File: config.mk
export PLATFORM = asap7
export DESIGN_NAME = q3_muldiv
export DESIGN_NICKNAME = d
export VERILOG_FILES = /design/src/rtl/q3_muldiv_pkg.sv /design/src/rtl/q3_muldiv.sv
export SDC_FILE = /design/constraint.sdc
export NUM_CORES = 1
export LEC_CHECK = 0
export BUFFER_PORTS_ARGS = -buffer_cell BUFx2_ASAP7_75t_R
export CAP_MARGIN = 10
export CORE_ASPECT_RATIO = 0.5
export CORE_MARGIN = 2
export CORE_UTILIZATION = 57
export CORNER = TC
export DETAILED_ROUTE_END_ITERATION = 16
export MAX_ROUTING_LAYER = M5
export PLACE_DENSITY = 0.8
export SYNTH_ARGS = -nofsm -noshare
export SYNTH_HDL_FRONTEND = slang
export SYNTH_SLANG_ARGS = --single-unit
File: constraint.sdc
# times in ps, capacitances in fF
create_clock -name i_clk -period 450 [get_ports i_clk]
set_clock_uncertainty 20 [all_clocks]
set_input_delay 67.5 -clock i_clk [delete_from_list [all_inputs] [get_ports i_clk]]
set_output_delay 67.5 -clock i_clk [all_outputs]
set_load 1 [all_outputs]
File: src/rtl/q3_muldiv_pkg.sv
// ============================================================================
// q3_muldiv_pkg : shared cpu types for the Q3 RV32M multiply/divide unit
// Rev 1.0
// ============================================================================
`default_nettype none

package q3_muldiv_pkg;

    localparam int XLEN        = 32;
    localparam int MULDIV_ITER = 32;

    typedef enum logic [2:0] {
        OP_MUL    = 3'b000,
        OP_MULH   = 3'b001,
        OP_MULHSU = 3'b010,
        OP_MULHU  = 3'b011,
        OP_DIV    = 3'b100,
        OP_DIVU   = 3'b101,
        OP_REM    = 3'b110,
        OP_REMU   = 3'b111
    } muldiv_op_t;

    typedef enum logic [1:0] {
        ST_IDLE = 2'd0,
        ST_RUN  = 2'd1,
        ST_DONE = 2'd2
    } muldiv_state_t;

    typedef struct packed {
        logic       valid;
        logic       stall;
        logic       flush;
        logic [4:0] rd;
    } pipe_ctrl_t;

    // Conditional two's-complement negate; doubles as abs() when en = sign bit.
    function automatic logic [31:0] f_cneg32(input logic [31:0] v, input logic en);
        return en ? (~v + 32'd1) : v;
    endfunction

    function automatic logic [63:0] f_cneg64(input logic [63:0] v, input logic en);
        return en ? (~v + 64'd1) : v;
    endfunction

endpackage

`default_nettype wire

File: src/rtl/q3_muldiv.sv
// ============================================================================
// q3_muldiv : iterative RV32M unit, radix-2 shift-add multiply and restoring
//             divide, 34-cycle latency with early exit for div special cases
// Rev 1.0
// ============================================================================
`default_nettype none

module q3_muldiv
    import q3_muldiv_pkg::*;
(
    input  logic            i_clk,
    input  logic            i_rst_n,
    input  logic            i_start,
    input  logic [2:0]      i_funct3,
    input  logic [XLEN-1:0] i_rs1_data,
    input  logic [XLEN-1:0] i_rs2_data,
    input  logic [4:0]      i_rd_port,
    input  logic            i_flush,
    output logic            o_busy,
    output logic            o_valid,
    output logic [XLEN-1:0] o_result,
    output logic [4:0]      o_rd_port
);

    muldiv_state_t r_state;
    muldiv_op_t    r_op;
    logic          r_busy;
    logic          r_valid;
    logic          r_neg;
    logic [5:0]    r_cnt;
    logic [63:0]   r_acc;     // mul: {partial hi, multiplier}; div: low word is quotient/dividend shift
    logic [31:0]   r_rem;
    logic [31:0]   r_opb;     // multiplicand or divisor magnitude
    logic [31:0]   r_result;
    logic [4:0]    r_rd;
    logic [4:0]    r_rd_out;

    muldiv_op_t    w_op;
    logic          w_rs1_signed;
    logic          w_rs2_signed;
    logic [31:0]   w_a;
    logic [31:0]   w_b;
    logic          w_neg;
    logic          w_div0;
    logic          w_ovf;
    logic [31:0]   w_early_res;
    logic [32:0]   w_mul_sum;
    logic [32:0]   w_div_shift;
    logic [32:0]   w_div_trial;
    logic          w_div_ge;
    logic [63:0]   w_prod;
    logic [31:0]   w_quo;
    logic [31:0]   w_remf;
    logic [31:0]   w_final;

    // Operand decode at accept time
    always_comb begin
        w_op         = muldiv_op_t'(i_funct3);
        w_rs1_signed = (w_op == OP_MULH) || (w_op == OP_MULHSU) ||
                       (w_op == OP_DIV)  || (w_op == OP_REM);
        w_rs2_signed = (w_op == OP_MULH) || (w_op == OP_DIV) || (w_op == OP_REM);
        w_a          = f_cneg32(i_rs1_data, w_rs1_signed & i_rs1_data[31]);
        w_b          = f_cneg32(i_rs2_data, w_rs2_signed & i_rs2_data[31]);
        case (w_op)
            OP_MULH, OP_DIV: w_neg = i_rs1_data[31] ^ i_rs2_data[31];
            OP_MULHSU, OP_REM: w_neg = i_rs1_data[31];
            default:         w_neg = 1'b0;
        endcase
        w_div0 = i_funct3[2] && (i_rs2_data == 32'd0);
        w_ovf  = ((w_op == OP_DIV) || (w_op == OP_REM)) &&
                 (i_rs1_data == 32'h8000_0000) && (i_rs2_data == 32'hFFFF_FFFF);
        if (w_div0)
            w_early_res = i_funct3[1] ? i_rs1_data : 32'hFFFF_FFFF;
        else
            w_early_res = i_funct3[1] ? 32'd0 : 32'h8000_0000;
    end

    // One iteration step of each datapath
    always_comb begin
        w_mul_sum   = {1'b0, r_acc[63:32]} + (r_acc[0] ? {1'b0, r_opb} : 33'd0);
        w_div_shift = {r_rem, r_acc[31]};
        w_div_trial = w_div_shift - {1'b0, r_opb};
        w_div_ge    = ~w_div_trial[32];
    end

    // Sign fix and result select for the final edge
    always_comb begin
        w_prod  = f_cneg64(r_acc, r_neg);
        w_quo   = f_cneg32(r_acc[31:0], r_neg);
        w_remf  = f_cneg32(r_rem, r_neg);
        case (r_op)
            OP_MUL:                      w_final = w_prod[31:0];
            OP_MULH, OP_MULHSU, OP_MULHU: w_final = w_prod[63:32];
            OP_DIV, OP_DIVU:             w_final = w_quo;
            default:                     w_final = w_remf;
        endcase
    end

    always_ff @(posedge i_clk or negedge i_rst_n) begin
        if (!i_rst_n) begin
            r_state  <= ST_IDLE;
            r_busy   <= 1'b0;
            r_valid  <= 1'b0;
            r_op     <= OP_MUL;
            r_neg    <= 1'b0;
            r_cnt    <= '0;
            r_acc    <= '0;
            r_rem    <= '0;
            r_opb    <= '0;
            r_result <= '0;
            r_rd     <= '0;
            r_rd_out <= '0;
        end else if (i_flush) begin
            r_state <= ST_IDLE;
            r_busy  <= 1'b0;
            r_valid <= 1'b0;
        end else begin
            case (r_state)
                ST_IDLE: begin
                    if (i_start) begin
                        r_op  <= w_op;
                        r_neg <= w_neg;
                        r_rd  <= i_rd_port;
                        r_cnt <= '0;
                        r_rem <= '0;
                        if (i_funct3[2]) begin
                            r_acc <= {32'd0, w_a};
                            r_opb <= w_b;
                        end else begin
                            r_acc <= {32'd0, w_b};
                            r_opb <= w_a;
                        end
                        r_busy <= 1'b1;
                        if (w_div0 || w_ovf) begin
                            r_result <= w_early_res;
                            r_rd_out <= i_rd_port;
                            r_valid  <= 1'b1;
                            r_state  <= ST_DONE;
                        end else begin
                            r_state  <= ST_RUN;
                        end
                    end
                end
                ST_RUN: begin
                    if (r_cnt == 6'(MULDIV_ITER)) begin
                        r_result <= w_final;
                        r_rd_out <= r_rd;
                        r_valid  <= 1'b1;
                        r_state  <= ST_DONE;
                    end else begin
                        r_cnt <= r_cnt + 6'd1;
                        if (r_op[2]) begin
                            r_rem <= w_div_ge ? w_div_trial[31:0] : w_div_shift[31:0];
                            r_acc <= {r_acc[63:32], r_acc[30:0], w_div_ge};
                        end else begin
                            r_acc <= {w_mul_sum, r_acc[31:1]};
                        end
                    end
                end
                ST_DONE: begin
                    r_state <= ST_IDLE;
                    r_busy  <= 1'b0;
                    r_valid <= 1'b0;
                end
                default: begin
                    r_state <= ST_IDLE;
                    r_busy  <= 1'b0;
                    r_valid <= 1'b0;
                end
            endcase
        end
    end

    assign o_busy    = r_busy;
    assign o_valid   = r_valid;
    assign o_result  = r_result;
    assign o_rd_port = r_rd_out;

endmodule

`default_nettype wire

==> flow_metrics.py <==
metrics = {
    "drt": {
        "drtIter0Drc": 747,
        "drt-m2-wl_mm": 2.67,
        "wl_m3_mm": 3.86,
        "drc": 0,
        "wl_m4_mm": 1.85,
        "dr.pass1.iters": 7,
        "wl_per_cell_um": 2.86,
        "top_layer": "M5",
        "postRouteAntennaNets": 0,
        "wl_mm": 8.61,
        "viasPerCell": 8.63,
        "via_count": 26000,
    },
    "die": {
        "dieArea_sq_um": 724,
        "row_count": 58,
        "die_w_um": 36.1,
        "coreArea_sq_um": 501,
        "num_io_pins": 115,
        "die_h_um": 20.1,
        "start_util_pct": 58.6,
    },
    "worst_setup_path": {
        "critical_path_class": "register to register",
        "cp_num_buf_inv": 2,
        "worstSetupEndpointType": "register",
        "critPathArrivalTime_ps": 528,
        "cp-start-kind": "register",
        "path_delay_family": "compound AO/OA/AOI/OAI gates",
        "crit_chain": "INVx2 -> AND2x4 -> FAx1 -> MAJx2 -> OA211x2 -> OA211x2 -> OA31x2 -> OR3x2 -> XNOR2x2 -> BUFx6f -> AND2x4 -> AO21x1 -> AO32x1",
        "cpPeakStageDelay_ps": 66,
        "critPathSlowestCell": "DFFASRHQNx1",
        "required_ps": 504,
        "worst-path-max-fanout": 5,
    },
    "final_layout": {
        "fin_area_sq_um": 351,
        "multiInputGateArea_sq_um": 206,
        "seq_area_sq_um": 69.8,
        "num-nets-final": 2929,
        "syn2layout_area_growth_pct": 19.4,
        "drive_gt1_share_pct": 48.2,
        "fillerInstances": 2349,
        "diodes": 0,
    },
    "sta": {
        "fin_crit_ps": 474,
        "hold_slack_ps": -1.23,
        "fin_ws_ps": -24.2,
        "relSlewSlack_pct": 15.0,
        "hold_viol": 1,
        "rsz0062_at_grt": "yes",
        "period_share_pct": 105,
        "tightest_slew_ps": 272,
        "fmax_mhz": 2110,
        "slew_viol_final": 0,
        "setup_violations": 58,
    },
    "power": {
        "max-vdd-ir-drop_v": 0.00454,
        "p_sw_share_pct": 41.3,
        "power_frac_clock_pct": 18.7,
        "switchingPower_mw": 1.20,
        "power.density_mw_per_mm2": 8280,
        "p_int_mw": 1.71,
        "comb_power_share_pct": 59.3,
        "sequentialPowerShare_pct": 22.0,
        "power.leakage_nw": 322,
    },
    "placed_design": {
        "io_buffers": 114,
        "hpwlAfterDp_mm": 6.69,
        "place_area_sq_um": 333,
        "gp_congestion": 0.764,
    },
    "status": {
        "violations": "negative hold slack, negative setup slack",
        "status": "complete, but fails checks",
    },
    "cts": {
        "path_clk_slew_ps": 17,
        "h-tree-depth": 4,
        "clock_path_buffers": 2,
        "cts_buffers": 17,
        "insertion_delay_ps": 86,
        "cts_tree": "built",
        "clkSinkCount": 184,
        "root_buffer": "BUFx8",
    },
    "logic_synthesis": {
        "syn_avg_cell_area_sq_um": 0.126,
        "syn_area_sq_um": 294,
        "synthArstFlopShare_pct": 100,
        "yosys-top-cells-area": "DFFASRHQNx1 (24%), XNOR2x2 (12%), AO21x1 (7.6%)",
        "yosysSeqAreaShare_pct": 23.7,
        "ys_ff_latch": 184,
        "synth_comb_area_leader": "compound AO/OA/AOI/OAI gates",
        "ys.flop_type": "DFFASRHQNx1",
        "yosys.area_share.adder_pct": 1.86,
        "synthSimpleGateAreaFrac_pct": 21.6,
        "ys_types": 44,
        "synth_top_area_cell": "DFFASRHQNx1",
        "synth-compound-area-share_pct": 30.8,
        "synthCells": 2324,
        "netlist.area_leader.share_pct": 23.7,
        "yosys_warnings": 1,
        "synthXorXnorAreaFrac_pct": 14.9,
    },
    "min_path": {
        "hp-class": "input port to asynchronous set/reset pin",
    },
    "job": {
        "maxCapViolCount": 0,
    },
    "global_route": {
        "grt_first_pass_wirelength_mm": 12.5,
        "gr-total-overflow": 0,
        "grt_max_degree": 82,
        "grt_pass1_vias": 22100,
        "track_usage_pct": 17.6,
    },
}
-- placed cells by master (no fill, tap or decap), types with 50 or more instances in the layout --
master / Yosys / routed
OA21x2: 110 / 110
BUFx2: 184 / 128
OA211x2: 104 / 104
AOI21x1: 72 / 72
BUFx3: 5 / 338
AO21x1: 255 / 253
TIEHIx1: 1 / 184
OR2x2: 81 / 81
AND3x1: 80 / 72
NAND2x1: 76 / 76
AND2x2: 133 / 126
XOR2x2: 60 / 60
OAI21x1: 54 / 54
AND4x1: 53 / 50
NOR2x1: 99 / 93
XNOR2x2: 212 / 212
INVx1: 158 / 155
OR3x1: 74 / 73
DFFASRHQNx1: 184 / 184
-- synthesized netlist by cell type (23+ instances only) --
cell type and number:
AO32x1 45, OR2x2 81, NOR2x1 99, OA211x2 104
OAI21x1 54, AND2x2 133, AO221x1 35, DFFASRHQNx1 184
AND5x1 23, AND3x1 80, OR3x1 74, OA21x2 110
OA22x2 34, BUFx2 184, AOI21x1 72, NAND2x1 76
AO21x1 255, MAJx2 40, AND4x1 53, OAI22x1 39
XNOR2x2 212, INVx1 158, XOR2x2 60
-- flip-flops by register name, indices dropped and copies added, names as in the netlist, 2 cells and up --
name and flops:
o_rd_port 5, r_state 2, o_result 32, r_cnt 6
r_op 3, r_opb 32, r_rem 32, r_acc 64
r_rd 5
-- final timing paths --
check                       startpoint          end  slack, ps  depth (start not counted)
setup / recovery              r_opb[0]    r_rem[17]        -24                         13
max in group asynchronous      i_rst_n     r_opb[7]        303                          3
min in group i_clk             i_start   r_state[0]          5                          3
hold reg to reg            o_result[2]  o_result[2]         38                          1
hold / removal                 i_rst_n      r_op[2]         -1                          2
setup reg to reg              r_opb[0]    r_rem[17]        -24                         13
-- timing repair --
item | CTS | global route
hold endpoints to repair | 24 | 0
endpoints found under the setup margin | 61 | 64
hold buffers | 15 | 0
setup buffers | 10 | 24
pin swaps | 19 | 73
resized for setup | 32 | 36
cloned | 2 | 5
-- power by group through the flow --
stage          clock, mW  combinational [mW]  sequential (mW)
6_report           0.543                1.72            0.640
5_1_grt            0.559                1.77            0.645
4_1_cts            0.543                1.66            0.638
3_5_place_dp           0                1.62            0.646
3_3_place_gp           0                1.61            0.644
2_1_floorplan          0                1.25            0.629
-- routing by layer --
layer	global-route usage, %	up-vias
M7	-	-
M6	-	0
M5	2.32	0
M4	7.19	208
M3	25.0	2590
M2	31.8	14000
M1	-	9190
-- cell families after synthesis --
kind of cell	count (synthesis)
other cells	1
fa+ha+maj	41
xor+xnor	272
buf+inv	349
simple gates	677
compound gates	800
flops	184
-- through the flow --
stage | utilization (%) | TNS (ps) | setup WS [ps] | std cells | power [mW]
after global routing | 69.9 | -1041 | -28.0 | 3011 | 2.97
after global placement | 66.4 | -1596 | -45.4 | 2924 | 2.26
after floorplan | - | -508 | -22.4 | 2507 | 1.88
after CTS | 69.0 | -332 | -13.0 | 2983 | 2.84
after detailed placement | 66.4 | -1834 | -49.5 | 2924 | 2.27
final | 69.9 | -787 | -24.2 | 3011 | 2.90
-- area by class of cell --
class                   instances  share of cell area, %
well taps                     146                   1.21
multi-input cells            1791                   58.7
clock inverters                14                  0.935
clock buffers                  18                   1.56
tie cells                     184                   2.29
flip-flops and latches        184                   19.9
repair buffers                515                   13.4
inverters                     159                   2.00
(Power assumes the default switching activity.)
